[src/rtl/time_set_ctrl_if.sv]
// ---------------------------------------------------------------------------
// time_set_ctrl_if
//   Groups the strobe/button inputs and the registered clock-display outputs
//   of the time-of-day set controller into one bundle.
//
//   master modport (driver side, e.g. button front end / testbench):
//     tick, btn_mode, btn_inc, btn_dec      -> out
//     hh, mm, ss, mode, blink, day_pulse    <- in
//   slave modport (time_set_ctrl):
//     tick      1 Hz one-clk timekeeping strobe
//     btn_mode  one-clk debounced pulse, advance mode
//     btn_inc   one-clk debounced pulse, increment edited field
//     btn_dec   one-clk debounced pulse, decrement edited field
//     hh/mm/ss  BCD hours/minutes/seconds
//     mode      00 RUN, 01 SET_HR, 10 SET_MIN, 11 SET_SEC
//     blink     1 = display blanks the field under edit
//     day_pulse one-clk pulse on the end-of-day rollover
// ---------------------------------------------------------------------------
interface time_set_ctrl_if;
    logic       tick;
    logic       btn_mode;
    logic       btn_inc;
    logic       btn_dec;
    logic [7:0] hh;
    logic [7:0] mm;
    logic [7:0] ss;
    logic [1:0] mode;
    logic       blink;
    logic       day_pulse;

    modport master (
        output tick,
        output btn_mode,
        output btn_inc,
        output btn_dec,
        input  hh,
        input  mm,
        input  ss,
        input  mode,
        input  blink,
        input  day_pulse
    );

    modport slave (
        input  tick,
        input  btn_mode,
        input  btn_inc,
        input  btn_dec,
        output hh,
        output mm,
        output ss,
        output mode,
        output blink,
        output day_pulse
    );
endinterface

[src/rtl/time_set_ctrl.sv]
// ---------------------------------------------------------------------------
// time_set_ctrl
//   BCD time-of-day counter with a four-state set mode
//   (RUN -> SET_HR -> SET_MIN -> SET_SEC -> RUN on btn_mode).
//   In RUN each tick advances hh:mm:ss with BCD carries, wrapping hours after
//   HOUR_MAX and raising day_pulse for the cycle 00:00:00 first appears.
//   In a SET state timekeeping is frozen; btn_inc/btn_dec adjust only the
//   selected field with per-field wrap, and blink toggles on each tick.
//   All outputs are registered (1 clk latency).
//
//   Parameters:
//     HOUR_MAX  BCD hour value after which hours wrap to 00 (8'h01..8'h99)
//   Ports:
//     clk       system clock, rising edge
//     reset     asynchronous active-low reset
//     bus       time_set_ctrl_if.slave (strobes in, display fields out)
// ---------------------------------------------------------------------------
module time_set_ctrl #(
    parameter logic [7:0] HOUR_MAX = 8'h23
) (
    input  logic                 clk,
    input  logic                 reset,
    time_set_ctrl_if.slave       bus
);

    typedef enum logic [1:0] {
        StRun    = 2'b00,
        StSetHr  = 2'b01,
        StSetMin = 2'b10,
        StSetSec = 2'b11
    } state_e;

    localparam logic [7:0] MinSecMax = 8'h59;

    state_e     state_q, state_d;
    logic [7:0] hh_q, hh_d;
    logic [7:0] mm_q, mm_d;
    logic [7:0] ss_q, ss_d;
    logic       blink_q, blink_d;
    logic       day_pulse_q, day_pulse_d;

    // BCD increment with wrap to 00 after max. Anything at or above max also
    // wraps, so a corrupted field always falls back into the legal range.
    function automatic logic [7:0] bcd_inc(input logic [7:0] val, input logic [7:0] max);
        logic [7:0] res;
        if (val >= max) begin
            res = 8'h00;
        end else if (val[3:0] >= 4'd9) begin
            res = {val[7:4] + 4'd1, 4'd0};
        end else begin
            res = val + 8'd1;
        end
        return res;
    endfunction

    // BCD decrement with wrap to max below 00; units borrow x0 -> (x-1)9.
    function automatic logic [7:0] bcd_dec(input logic [7:0] val, input logic [7:0] max);
        logic [7:0] res;
        if (val == 8'h00 || val > max) begin
            res = max;
        end else if (val[3:0] == 4'd0) begin
            res = {val[7:4] - 4'd1, 4'd9};
        end else begin
            res = val - 8'd1;
        end
        return res;
    endfunction

    // Next-state and datapath update.
    always_comb begin
        state_d     = state_q;
        hh_d        = hh_q;
        mm_d        = mm_q;
        ss_d        = ss_q;
        blink_d     = blink_q;
        day_pulse_d = 1'b0;

        if (bus.btn_mode) begin
            // Mode change wins over everything: coincident tick/inc/dec dropped.
            case (state_q)
                StRun:    state_d = StSetHr;
                StSetHr:  state_d = StSetMin;
                StSetMin: state_d = StSetSec;
                default:  state_d = StRun;
            endcase
            blink_d = (state_d != StRun);
        end else if (state_q == StRun) begin
            blink_d = 1'b0;
            if (bus.tick) begin
                ss_d = bcd_inc(ss_q, MinSecMax);
                if (ss_q == MinSecMax) begin
                    mm_d = bcd_inc(mm_q, MinSecMax);
                    if (mm_q == MinSecMax) begin
                        hh_d        = bcd_inc(hh_q, HOUR_MAX);
                        day_pulse_d = (hh_q == HOUR_MAX);
                    end
                end
            end
        end else begin
            if (bus.tick) begin
                blink_d = ~blink_q;
            end
            // Both buttons together cancel out.
            if (bus.btn_inc ^ bus.btn_dec) begin
                blink_d = 1'b1;
                case (state_q)
                    StSetHr: begin
                        hh_d = bus.btn_inc ? bcd_inc(hh_q, HOUR_MAX) : bcd_dec(hh_q, HOUR_MAX);
                    end
                    StSetMin: begin
                        mm_d = bus.btn_inc ? bcd_inc(mm_q, MinSecMax) : bcd_dec(mm_q, MinSecMax);
                    end
                    StSetSec: begin
                        ss_d = bus.btn_inc ? bcd_inc(ss_q, MinSecMax) : bcd_dec(ss_q, MinSecMax);
                    end
                    default: ;
                endcase
            end
        end
    end

    always_ff @(posedge clk or negedge reset) begin
        if (!reset) begin
            state_q     <= StRun;
            hh_q        <= 8'h00;
            mm_q        <= 8'h00;
            ss_q        <= 8'h00;
            blink_q     <= 1'b0;
            day_pulse_q <= 1'b0;
        end else begin
            state_q     <= state_d;
            hh_q        <= hh_d;
            mm_q        <= mm_d;
            ss_q        <= ss_d;
            blink_q     <= blink_d;
            day_pulse_q <= day_pulse_d;
        end
    end

    assign bus.hh        = hh_q;
    assign bus.mm        = mm_q;
    assign bus.ss        = ss_q;
    assign bus.mode      = state_q;
    assign bus.blink     = blink_q;
    assign bus.day_pulse = day_pulse_q;

endmodule

[src/flat_wrapper.sv]
// flat-port wrapper written by rule: the top's interface ports become plain ports
module time_set_ctrl_flat 
#(
    parameter logic [7:0] HOUR_MAX = 8'h23
)
  (clk, reset, bus_tick, bus_btn_mode, bus_btn_inc, bus_btn_dec, bus_hh, bus_mm, bus_ss, bus_mode, bus_blink, bus_day_pulse);
  time_set_ctrl_if bus_i ();
  input  logic clk;
  input  logic reset;
  input wire logic [$bits(bus_i.tick)-1:0] bus_tick;
  input wire logic [$bits(bus_i.btn_mode)-1:0] bus_btn_mode;
  input wire logic [$bits(bus_i.btn_inc)-1:0] bus_btn_inc;
  input wire logic [$bits(bus_i.btn_dec)-1:0] bus_btn_dec;
  output wire logic [$bits(bus_i.hh)-1:0] bus_hh;
  output wire logic [$bits(bus_i.mm)-1:0] bus_mm;
  output wire logic [$bits(bus_i.ss)-1:0] bus_ss;
  output wire logic [$bits(bus_i.mode)-1:0] bus_mode;
  output wire logic [$bits(bus_i.blink)-1:0] bus_blink;
  output wire logic [$bits(bus_i.day_pulse)-1:0] bus_day_pulse;
  assign bus_i.tick = bus_tick;
  assign bus_i.btn_mode = bus_btn_mode;
  assign bus_i.btn_inc = bus_btn_inc;
  assign bus_i.btn_dec = bus_btn_dec;
  assign bus_hh = bus_i.hh;
  assign bus_mm = bus_i.mm;
  assign bus_ss = bus_i.ss;
  assign bus_mode = bus_i.mode;
  assign bus_blink = bus_i.blink;
  assign bus_day_pulse = bus_i.day_pulse;
  time_set_ctrl #(.HOUR_MAX(HOUR_MAX)) u_core (.clk(clk), .reset(reset), .bus(bus_i));
endmodule
[config.mk]
export PLATFORM = asap7
export DESIGN_NAME = time_set_ctrl_flat
export DESIGN_NICKNAME = d
export VERILOG_FILES = /design/src/rtl/time_set_ctrl_if.sv /design/src/rtl/time_set_ctrl.sv /design/src/flat_wrapper.sv
export SDC_FILE = /design/constraint.sdc
export NUM_CORES = 1
export LEC_CHECK = 0
export BUFFER_PORTS_ARGS = -buffer_cell BUFx2_ASAP7_75t_R
export CAP_MARGIN = 20
export CELL_PAD_IN_SITES_DETAIL_PLACEMENT = 1
export CELL_PAD_IN_SITES_GLOBAL_PLACEMENT = 2
export CORE_MARGIN = 1
export CORE_UTILIZATION = 35
export CORNER = BC
export DETAILED_ROUTE_END_ITERATION = 8
export HOLD_SLACK_MARGIN = 2.0
export PLACE_DENSITY = 0.75
export SKIP_CTS_REPAIR_TIMING = 1
export SLEW_MARGIN = 40
export SYNTH_ARGS = -nofsm -noshare
export SYNTH_HDL_FRONTEND = slang
export SYNTH_SLANG_ARGS = --single-unit
[constraint.sdc]
# times in ps, capacitances in fF
create_clock -name clk -period 405 [get_ports clk]
set_clock_uncertainty 15 [all_clocks]
set_input_delay 60.75 -clock clk [delete_from_list [all_inputs] [get_ports clk]]
set_output_delay 60.75 -clock clk [all_outputs]
set_load 0.5 [all_outputs]
==> results of run 1 <==
-- area by class of cell --
cell class / instances / share of cell area
clock buffers: 4 / 0.0108
tie cells: 28 / 0.0335
flip-flops and latches: 24 / 0.249
repair buffers: 29 / 0.0578
inverters: 31 / 0.0383
multi-input cells: 193 / 0.555
well taps: 70 / 0.0558
-- worst register-to-register path, delay by kind of cell (launching register included) --
family / cells / stage delay, ps
DFF: 1 / 72
and+or+nand+nor: 2 / 49
AOI/OAI and AO/OA: 4 / 155
-- through the flow --
stage | utilization | instances
2_1_floorplan | - | 302
3_3_place_gp | 0.396 | 375
3_5_place_dp | 0.396 | 375
4_1_cts | 0.400 | 379
5_1_grt | 0.400 | 379
6_report | 0.400 | 379
-- worst min-delay path by stage --
stage | start | endpoint | slack (ps) | cells past startpoint
6_report | reset | u_core.bus.hh[3]$_DFFE_PN0P_ | 14 | 1
5_1_grt | reset | u_core.bus.hh[3]$_DFFE_PN0P_ | 14 | 1
4_1_cts | reset | u_core.bus.hh[3]$_DFFE_PN0P_ | 13 | 1
3_5_place_dp | u_core.bus.mm[6]$_DFFE_PN0P_ | u_core.bus.mm[6]$_DFFE_PN0P_ | 38 | 1
3_3_place_gp | u_core.bus.mm[6]$_DFFE_PN0P_ | u_core.bus.mm[6]$_DFFE_PN0P_ | 38 | 1
2_1_floorplan | reset | u_core.bus.blink$_DFFE_PN0P_ | 29 | 0
-- report_power, final --
| group | internal (W) | leakage (nW) | switching, W |
|---|---|---|---|
| Clock | 0.0000213 | 0.283 | 0.0000293 |
| Combinational | 0.000275 | 16.4 | 0.000242 |
| Sequential | 0.000144 | 2.77 | 0.000114 |
| Total | 0.000440 | 19.5 | 0.000385 |
-- metal layers --
layer,GRT usage,up-vias
M7,0,-
M6,0,0
M5,0.0149,0
M4,0.0135,21
M3,0.128,115
M2,0.172,1480
M1,-,1015
-- state kept, by name (all words and copies together), names as in the netlist --
register / count
u_core.bus.mm: 7
u_core.bus.ss: 7
u_core.bus.hh: 6
u_core.bus.mode: 2
u_core.bus.blink: 1
u_core.bus.day_pulse: 1
-- cell usage in the layout (no fill, tap or decap), drive strengths merged --
cell type / netlist / final
XNOR2: 4 / 4
AO21: 38 / 38
AND3: 14 / 14
OA22: 1 / 1
AND5: 2 / 2
AND2: 6 / 6
OR3: 14 / 14
OAI21: 7 / 7
OA31: 1 / 1
OR2: 7 / 7
TIEHI: 1 / 24
OA21: 12 / 12
XOR2: 3 / 3
NAND3: 2 / 2
NAND2: 18 / 18
AO22: 2 / 2
DFFASRHQN: 24 / 24
OA211: 12 / 12
NOR2: 7 / 7
AOI22: 3 / 3
OR4: 7 / 7
OR5: 1 / 1
AO32: 5 / 5
AOI21: 11 / 11
BUF: 26 / 33
AND4: 11 / 11
AOI211: 2 / 2
TIELO: 1 / 4
INV: 31 / 31
AO221: 3 / 3
-- cells by family after synthesis --
family	count (synthesis)	synth area share
simple gates	89	0.262
flops	24	0.275
other cells	2	0.00265
compound gates	97	0.318
xor+xnor	7	0.0340
buf+inv	57	0.108
==> results by group, run 1 <==
STA
  • Time the final worst path needs with I/O delays and setup: 293 ps
  • Crit path setup slack, layout: 112 ps
  • Worst-Margin Slew: 130 ps
  • RSZ-0062 raised after global routing: no
  • Post-route setup TNS: 0 ps
  • Headroom to the max-slew limit: 0.593
  • Worst hold margin: 13.9 ps
  • Fin crit share: 0.723
  • Final number of hold-violating endpoints: 0
  • Maximum achievable frequency: 3420 MHz
  • Number of pins with negative max-slew slack in the final report: 0
  • Final setup violation count: 0

Placed design
  • HPWL after detailed placement: 545 µm
  • Final weighted congestion of routability-driven global placement: 0.530
  • Cell area after placement: 36.2 µm²
  • IO buf count: 29
  • Placement Setup Slack: 112 ps

Drt
  • Total routed wirelength: 740 µm
  • DRC violation total after the first TritonRoute iteration: 59
  • DRT Pass-1 Iters: 3
  • Per-cell routed wire length: 1.95 µm
  • Uppermost layer routed: M5
  • WL M4: 50 µm
  • Remaining DRCs: 0
  • M3 wire length: 351 µm
  • M2 wire length: 322 µm
  • Vias: 2631
  • Average via count per standard cell: 6.94
  • Antenna-violating nets left: 0

Setup path
  • Type of destination of the critical path: flop
  • Worst path required time: 425 ps
  • Slowest stage delay, CP: 72 ps
  • R2R setup slack: 112 ps
  • Crit-path most repeated cell: AO21x1
  • CP cell instances: AO21x1, OA211x2, NAND3x1, AO21x1, AND5x1, AOI21x1
  • Type of the setup path with the least slack: reg -> reg
  • Worst path top cell family by delay: compound AO/OA/AOI/OAI gates
  • Critical path depth: 6
  • Start point of the critical path: u_core.bus.mode[0]$_DFFE_PN0P_
  • CP Buf/Inv Count: 0
  • Critical path launch point type: flop
  • Critical path arrival: 313 ps
  • Critical Path Sink: u_core.bus.mm[3]$_DFFE_PN0P_
  • Depth of the worst register-to-register path: 6
  • Endpoint of the worst-slack reg-to-reg timing path: u_core.bus.mm[3]$_DFFE_PN0P_
  • Critical path peak fanout: 23
  • R2R Path Start: u_core.bus.mode[0]$_DFFE_PN0P_
  • Cell with the largest stage delay on the worst path: DFFASRHQNx1

Yosys
  • Cells after synthesis: 276
  • Cell area after synthesis: 33.1 µm²
  • Number of distinct standard cells referenced by the synthesized netlist: 41
  • Main area contributors after synthesis: DFFASRHQNx1, AO21x1, NAND2x1, OA211x2, AOI21x1
  • Register area share after synthesis: 0.275
  • Yosys warnings: 1
  • Avg Cell Area, Syn: 0.120 µm²
  • Most used standard cell by instance count after synthesis: AO21x1
  • Library cell occupying the most area in the post-synthesis netlist: DFFASRHQNx1
  • Share of async-settable or async-resettable flops after synthesis: 1.00
  • Area fraction of the dominant cell type after synthesis: 0.275
  • Number of register bits inferred by synthesis: 24
  • Most instantiated flip-flop cell in the synthesis netlist: DFFASRHQNx1
  • Commonest cells in the netlist: AO21x1, INVx1, DFFASRHQNx1

Die
  • Height of the die: 11.7 µm
  • Core ar.: 91.3 µm²
  • # rows: 35
  • Horiz. Die Dim: 11.7 µm
  • Die area: 137 µm²
  • Effective utilization at floorplan: 0.362
  • I/O pins: 34

CTS
  • H-tree level count: 1
  • TritonCTS Sinks: 24
  • TritonCTS clock tree: built
  • Maximum clock insertion buffer count: 2
  • Total CTS buffers: 3
  • Cell at the root of the clock tree: BUFx2
  • Latest clock arrival within the worst-skew pair: 37 ps
  • Worst-path clk slew: 32 ps

Power and ir drop
  • Max VDD drop: 4.05 mV
  • Power Dens Cells: 22500 nW/µm²
  • Standby leakage power: 19.5 nW
  • Total power after layout: 0.000825 W

Status
  • Status: finished clean

Cells and area
  • Multi-input combinational cell area: 20.3 µm²
  • Sequential cell area: 9.10 µm²
  • Final Cell Area: 36.6 µm²
  • Signed area change from the synthesized netlist to the final layout: 10.6%
  • Inserted Diodes: 0
  • Fraction of layout cells with a size suffix above 1: 0.291
  • Final #Nets: 316
  • Filler Cell Count: 620

Global routing
  • Total congestion overflow after global routing: 0
  • Via count of the first global-routing pass: 2441
  • Largest net degree at the start of global routing: 25
  • Total Routing Usage GR: 0.0674
  • Global-route wire length before repair: 1210 µm

Run
  • Max-Cap Viols: 0

Worst hold path
  • Worst min-delay path category: in -> async
(Power assumes the default switching activity.)
==> inputs of run 2 (changes only) <==
ABC_AREA = 1   (was unset)
PLACE_DENSITY = 0.74   (was 0.75)
clock period = 290 ps   (was 405 ps; I/O delays follow)
==> run 2 against run 1 <==
  * Clock power grew 25%
  * Critical endpoint is now u_core.bus.mm[6]$_DFFE_PN0P_
  * Non-clock buffer count grew 4
  * Sequential share of layout area shrank 2.9 points
  * First-iteration DRC count shrank 19%
==> results by group, run 2 <==
Global routing
  • Global-route wire length before repair: 1230 µm (+1.9%)
  • Total congestion overflow after global routing: 0 (unchanged)
  • Total Routing Usage GR: 0.0627 (-0.00467)
  • Largest net degree at the start of global routing: 25 (unchanged)
  • Via count of the first global-routing pass: 2575 (+5.5%)

Cells and area
  • Signed area change from the synthesized netlist to the final layout: 12.5%
  • Post-layout instance count excluding filler cells: 435 (+15%)
  • Leading cell types in the layout, fill and taps excluded: NOR2x1, INVx1, NAND2x1
  • Inserted Diodes: 0 (unchanged)
  • Fraction of layout cells with a size suffix above 1: 0.294 (+0.00237)
  • Filler Cell Count: 701 (+13%)
  • Most common library cell in the layout ignoring fill and taps: NOR2x1
  • Final #Nets: 368 (+16%)

Placed design
  • HPWL after detailed placement: 597 µm (+9.6%)
  • Number of placed cells counting well taps: 429 (+14%)
  • IO buf count: 29 (unchanged)
  • Placement Setup Slack: 59.9 ps (-52.3 ps)
  • Final weighted congestion of routability-driven global placement: 0.523 (-1.2%)

Drt
  • Vias: 2617 (-0.53%)
  • DRT Pass-1 Iters: 3 (unchanged)
  • M3 wire length: 357 µm (+1.7%)
  • Remaining DRCs: 0 (unchanged)
  • WL M4: 44 µm (-12%)
  • M2 wire length: 333 µm (+3.4%)
  • DRC violation total after the first TritonRoute iteration: 48 (-19%)
  • Per-cell routed wire length: 1.73 µm (-11%)
  • Antenna-violating nets left: 0 (unchanged)
  • Total routed wirelength: 752 µm (+1.6%)
  • Average via count per standard cell: 6.02 (-13%)

Setup path
  • Type of destination of the critical path: flop
  • Crit-path most repeated cell: NOR2x1
  • Type of the setup path with the least slack: reg -> reg
  • Cell with the largest stage delay on the worst path: DFFASRHQNx1
  • Slowest stage delay, CP: 67 ps (-5 ps)
  • Worst path top cell family by delay: simple AND/OR/NAND/NOR gates
  • R2R Path Start: u_core.bus.mode[0]$_DFFE_PN0P_
  • CP cell instances: AND2x4, NOR2x1, INVx1, NAND2x1, NOR2x1, OAI21x1, NAND2x2
  • CP Buf/Inv Count: 1 (+1)
  • Critical path launch point type: flop
  • Start point of the critical path: u_core.bus.mode[0]$_DFFE_PN0P_
  • Critical path peak fanout: 10 (-57%)
  • Worst path required time: 314 ps (-111 ps)
  • Critical path arrival: 259 ps (-54 ps)

Yosys
  • Main area contributors after synthesis: DFFASRHQNx1, NOR2x1, AOI21x1, NAND2x1, OAI21x1
  • Cells after synthesis: 312 (+13%)
  • Most used standard cell by instance count after synthesis: NOR2x1
  • Library cell occupying the most area in the post-synthesis netlist: DFFASRHQNx1
  • Register area share after synthesis: 0.247 (-0.0282)
  • Adder and majority gate portion of the synthesized area: 0 (unchanged)
  • Number of distinct standard cells referenced by the synthesized netlist: 34 (-17%)
  • Most instantiated flip-flop cell in the synthesis netlist: DFFASRHQNx1
  • Commonest cells in the netlist: NOR2x1, INVx1, NAND2x1
  • Share of synthesized cell area in and, or, nand and nor gates: 0.351 (+0.0891)
  • Yosys warnings: 1 (unchanged)
  • Cell area after synthesis: 36.8 µm² (+11%)
  • Number of register bits inferred by synthesis: 24 (unchanged)
  • Xor and xnor area share after synthesis: 0.0435 (+0.00958)
  • Post-synthesis compound-gate area fraction: 0.245 (-0.0726)
  • Share of async-settable or async-resettable flops after synthesis: 1.00 (unchanged)
  • Avg Cell Area, Syn: 0.118 µm² (-1.4%)
  • Main combinational cell family by area after synthesis: simple AND/OR/NAND/NOR gates
  • Area fraction of the dominant cell type after synthesis: 0.247 (-0.0282)

STA
  • Worst-Margin Slew: 86.4 ps (-44.0 ps)
  • Crit path setup slack, layout: 55.7 ps (-56.6 ps)
  • Time the final worst path needs with I/O delays and setup: 234 ps (-58.4 ps)
  • RSZ-0062 raised after global routing: no
  • Headroom to the max-slew limit: 0.730 (+0.138)
  • Fin crit share: 0.808 (+0.0852)
  • Final number of hold-violating endpoints: 0 (unchanged)
  • Final setup violation count: 0 (unchanged)
  • Number of pins with negative max-slew slack in the final report: 0 (unchanged)
  • Maximum achievable frequency: 4270 MHz (+25%)
  • Post-route setup TNS: 0 ps (unchanged)

Die
  • Horiz. Die Dim: 12.3 µm (+4.6%)
  • Die area: 150 µm² (+9.4%)
  • # rows: 37 (+5.7%)
  • I/O pins: 34 (unchanged)
  • Effective utilization at floorplan: 0.361 (-0.000641)
  • Core ar.: 102 µm² (+12%)
  • Height of the die: 12.3 µm (+4.6%)

Run
  • Max-Cap Viols: 0 (unchanged)

Power and ir drop
  • Clk network pwr share: 0.047 (-0.014)
  • Power Dens Cells: 32900 nW/µm² (+46%)
  • Psw: 0.000718 W (+86%)
  • Fraction of power spent switching nets: 0.527 (+0.0601)
  • Internal Power: 0.000644 W (+46%)
  • Share of power burned in combinational logic: 0.715 (+0.088)
  • Standby leakage power: 22.0 nW (+13%)
  • Max VDD drop: 5.94 mV (+47%)
  • Sequential share of power: 0.239 (-0.073)

CTS
  • Latest clock arrival within the worst-skew pair: 40 ps (+3 ps)
  • TritonCTS clock tree: built
  • H-tree level count: 1 (unchanged)
  • Worst-path clk slew: 38 ps (+6 ps)
  • Maximum clock insertion buffer count: 2 (unchanged)
  • Total CTS buffers: 3 (unchanged)
  • TritonCTS Sinks: 24 (unchanged)
  • Cell at the root of the clock tree: BUFx2

Status
  • Status: finished clean

Worst hold path
  • Worst min-delay path category: in -> async
[run 2: cell families after synthesis]
| logic type | count (synthesis) |
|---|---|
| XOR/XNOR | 10 |
| other | 2 |
| AO/OA/AOI/OAI | 83 |
| buffers and inverters | 65 |
| flip-flops | 24 |
| AND/OR/NAND/NOR | 128 |
[run 2: cell type report]
cell class,count,area (µm²),share of cell area
timing repair buffer,33,2.43,0.0588
clock buffer,3,0.219,0.00528
clock inverter,1,0.0729,0.00176
multi-input combinational,221,23.6,0.569
inverter,51,2.64,0.0637
tie,28,1.22,0.0296
sequential,24,9.10,0.220
tap,74,2.16,0.0521
[run 2: power by group through the flow]
| stage | Clock, W | Combinational (W) | Sequential [W] |
|---|---|---|---|
| 6_report | 0.0000634 | 0.000973 | 0.000325 |
| 5_1_grt | 0.0000676 | 0.00103 | 0.000333 |
| 4_1_cts | 0.0000645 | 0.000984 | 0.000327 |
| 3_5_place_dp | 0 | 0.000981 | 0.000331 |
| 3_3_place_gp | 0 | 0.000977 | 0.000330 |
| 2_1_floorplan | 0 | 0.000920 | 0.000280 |
[run 2: path summary, 6_finish.rpt]
check,end,slack [ps],depth (start not counted)
setup / recovery,u_core.bus.mm[6]$_DFFE_PN0P_,56,7
hold / removal,u_core.bus.mode[0]$_DFFE_PN0P_,7,2
setup reg to reg,u_core.bus.mm[6]$_DFFE_PN0P_,56,7
hold reg to reg,u_core.bus.blink$_DFFE_PN0P_,39,2
max in group asynchronous,u_core.bus.mm[3]$_DFFE_PN0P_,231,2
min in group clk,u_core.bus.mode[1]$_DFFE_PN0P_,14,3
[run 2: worst reg2reg max path, stage by stage, from the launching register on]
cell and delay [ps]:
DFFASRHQNx1 67, AND2x4 29, NOR2x1 11, INVx1 31
NAND2x1 38, NOR2x1 19, OAI21x1 17, NAND2x2 7
[run 2: layer usage]
layer,vias to the layer above,share of wire,GRT usage
M7,-,0,0
M1,1040,-,-
M2,1462,0.44,0.152
M5,0,0.020,0.0135
M4,16,0.059,0.0142
M6,0,0,0
M3,99,0.47,0.125
[run 2: stage by stage]
stage          cell area (µm²)  utilization  total power, W  hold WS [ps]
4_1_cts                   41.3        0.405         0.00138         -3.00
6_report                  41.4        0.406         0.00136          7.36
3_3_place_gp              41.0        0.402         0.00131          37.5
2_1_floorplan             38.0            -         0.00120          11.6
3_5_place_dp              41.0        0.402         0.00131          37.9
5_1_grt                   41.4        0.406         0.00143          7.67
==> inputs of run 3 (changes only) <==
ABC_AREA = 0   (was 1)
PLACE_DENSITY = 0.75   (was 0.74)
clock period = 240 ps   (was 290 ps; I/O delays follow)
==> run 3 against run 2 <==
  * Worst setup slack lost 35 ps
  * Die area decreased by 8.6%
  * Wire length grew 5.7%
  * Non-clock buffer count increased by 20
  * Critical path depth did not move
  * Register-to-register slack worse by 35 ps
  * Sequential cell count unchanged
  * Clock power grew 39%
  * Combinational power rose by 8%
==> results by group, run 3 (same netlist as run 1, synthesis figures left out) <==
Placed design
  • Final weighted congestion of routability-driven global placement: 0.544 (+4.0%)
  • HPWL after detailed placement: 601 µm (+0.60%)
  • Cell area after placement: 37.9 µm² (-7.5%)
  • Number of placed cells counting well taps: 395 (-7.9%)
  • IO buf count: 29 (unchanged)
  • Placement Setup Slack: 27.0 ps (-32.8 ps)

Setup path
  • Depth of the worst register-to-register path: 7 (unchanged)
  • Critical path launch point type: flop
  • Critical path arrival: 231 ps (-27 ps)
  • Worst path required time: 252 ps (-62 ps)
  • R2R setup slack: 21 ps (-35 ps)
  • Endpoint of the worst-slack reg-to-reg timing path: u_core.bus.ss[4]$_DFFE_PN0P_
  • Type of the setup path with the least slack: reg -> reg
  • Type of destination of the critical path: flop
  • Critical path peak fanout: 16 (+6)
  • R2R Path Start: u_core.bus.mode[1]$_DFFE_PN0P_

Cells and area
  • Final #Nets: 340 (-7.6%)
  • Leading cell types in the layout, fill and taps excluded: AO21x1, BUFx2, INVx1
  • Signed area change from the synthesized netlist to the final layout: 16.8%
  • Core occupancy in the finished layout: 0.423 (+0.0164)
  • Inserted Diodes: 0 (unchanged)
  • Filler Cell Count: 646 (-7.8%)
  • Post-layout instance count excluding filler cells: 403 (-7.4%)
  • Most common library cell in the layout ignoring fill and taps: AO21x1
  • Sequential cell area: 9.10 µm² (unchanged)
  • Multi-input combinational cell area: 20.3 µm² (-14%)
  • Fraction of layout cells with a size suffix above 1: 0.342 (+0.0487)
  • Final Cell Area: 38.6 µm² (-6.8%)

STA
  • Final number of hold-violating endpoints: 0 (unchanged)
  • Crit path setup slack, layout: 20.9 ps (-34.8 ps)
  • Time the final worst path needs with I/O delays and setup: 219 ps (-15.2 ps)
  • Number of pins with negative max-slew slack in the final report: 0 (unchanged)
  • Final setup violation count: 0 (unchanged)
  • Worst-Margin Slew: 83.5 ps (-2.82 ps)
  • Headroom to the max-slew limit: 0.739 (+0.00881)
  • Fin crit share: 0.913 (+0.105)
  • RSZ-0062 raised after global routing: no
  • Post-route setup TNS: 0 ps (unchanged)
  • Maximum achievable frequency: 4560 MHz (+6.9%)

Global routing
  • Total Routing Usage GR: 0.0707 (+0.00795)
  • Via count of the first global-routing pass: 2593 (+0.70%)
  • Global-route wire length before repair: 1270 µm (+3.3%)
  • Largest net degree at the start of global routing: 25 (unchanged)
  • Total congestion overflow after global routing: 0 (unchanged)

Status
  • Status: finished clean

Die
  • Die area: 137 µm² (-8.6%)
  • Horiz. Die Dim: 11.7 µm (-4.4%)
  • Effective utilization at floorplan: 0.362 (+0.000641)
  • Height of the die: 11.7 µm (-4.4%)
  • # rows: 35 (-5.4%)
  • Core ar.: 91.3 µm² (-10%)
  • I/O pins: 34 (unchanged)

Drt
  • Remaining DRCs: 0 (unchanged)
  • Per-cell routed wire length: 1.97 µm (+14%)
  • Total routed wirelength: 795 µm (+5.7%)
  • Average via count per standard cell: 6.89 (+14%)
  • DRT Pass-1 Iters: 2 (-1)
  • DRC violation total after the first TritonRoute iteration: 49 (+2.1%)
  • Vias: 2776 (+6.1%)
  • Antenna-violating nets left: 0 (unchanged)

CTS
  • TritonCTS clock tree: built
  • TritonCTS Sinks: 24 (unchanged)
  • Latest clock arrival within the worst-skew pair: 38 ps (-2 ps)
  • Total CTS buffers: 3 (unchanged)
  • H-tree level count: 1 (unchanged)
  • Maximum clock insertion buffer count: 2 (unchanged)
  • Cell at the root of the clock tree: BUFx2
  • Worst-path clk slew: 34 ps (-4 ps)

Worst hold path
  • Worst min-delay path category: in -> async

Power and ir drop
  • Standby leakage power: 21.2 nW (-3.9%)
  • Power Dens Cells: 38200 nW/µm² (+16%)
  • Max VDD drop: 7.62 mV (+28%)

Run
  • Max-Cap Viols: 0 (unchanged)
run 3: changes by cell type in the layout (fill, tap and decap cells not counted), sizes merged, moves of 12 or more:
cell and change:
AOI21 -19, NOR2 -37, AO21 +16, OA211 +12, BUF +21, OAI21 -16
INV -21, AND2 -14, NAND2 -30, OR3 +12
run 3: how the worst max path moves through the flow:
stage	start	to	slack [ps]
3_5_place_dp	u_core.bus.mode[1]$_DFFE_PN0P_	u_core.bus.ss[4]$_DFFE_PN0P_	27
2_1_floorplan	u_core.bus.ss[2]$_DFFE_PN0P_	u_core.bus.ss[3]$_DFFE_PN0P_	27
4_1_cts	u_core.bus.ss[5]$_DFFE_PN0P_	u_core.bus.mm[1]$_DFFE_PN0P_	22
5_1_grt	u_core.bus.ss[5]$_DFFE_PN0P_	u_core.bus.mm[1]$_DFFE_PN0P_	15
3_3_place_gp	bus_btn_inc	u_core.bus.mm[2]$_DFFE_PN0P_	29
6_report	u_core.bus.mode[1]$_DFFE_PN0P_	u_core.bus.ss[4]$_DFFE_PN0P_	21
run 3: layout make-up:
cell class	instances	area share
multi-input combinational	193	0.526
tie	28	0.0317
timing repair buffer	53	0.108
sequential	24	0.236
tap	70	0.0529
inverter	31	0.0362
clock buffer	4	0.0102
run 3: per-stage QoR:
stage                     hold WS, ps  total power (W)
after detailed placement         36.5          0.00139
after CTS                       -10.6          0.00148
after floorplan                  4.10          0.00122
final                            12.4          0.00147
after global placement           36.3          0.00139
after global routing             13.8          0.00154
run 3: critical path, stage by stage, from the launching register on:
cell and delay, ps:
DFFASRHQNx1 55, AO21x1 22, BUFx3 26, NAND2x1 9, OR3x1 20, OA211x2 25
OA211x2 23, AOI21x1 10
run 3: power by group:
group | internal [W] | switching [W]
clock | 0.0000360 | 0.0000520
combinational | 0.000521 | 0.000524
sequential | 0.000242 | 0.0000981
total | 0.000799 | 0.000674
run 3: layer usage:
layer / track usage / wire [µm] / vias up
M1: - / - / 1063
M2: 0.174 / 336 / 1554
M3: 0.140 / 388 / 137
M4: 0.0132 / 50 / 22
M5: 0.0152 / 19 / 0
M6: 0 / 0 / 0
M7: 0 / 0 / -
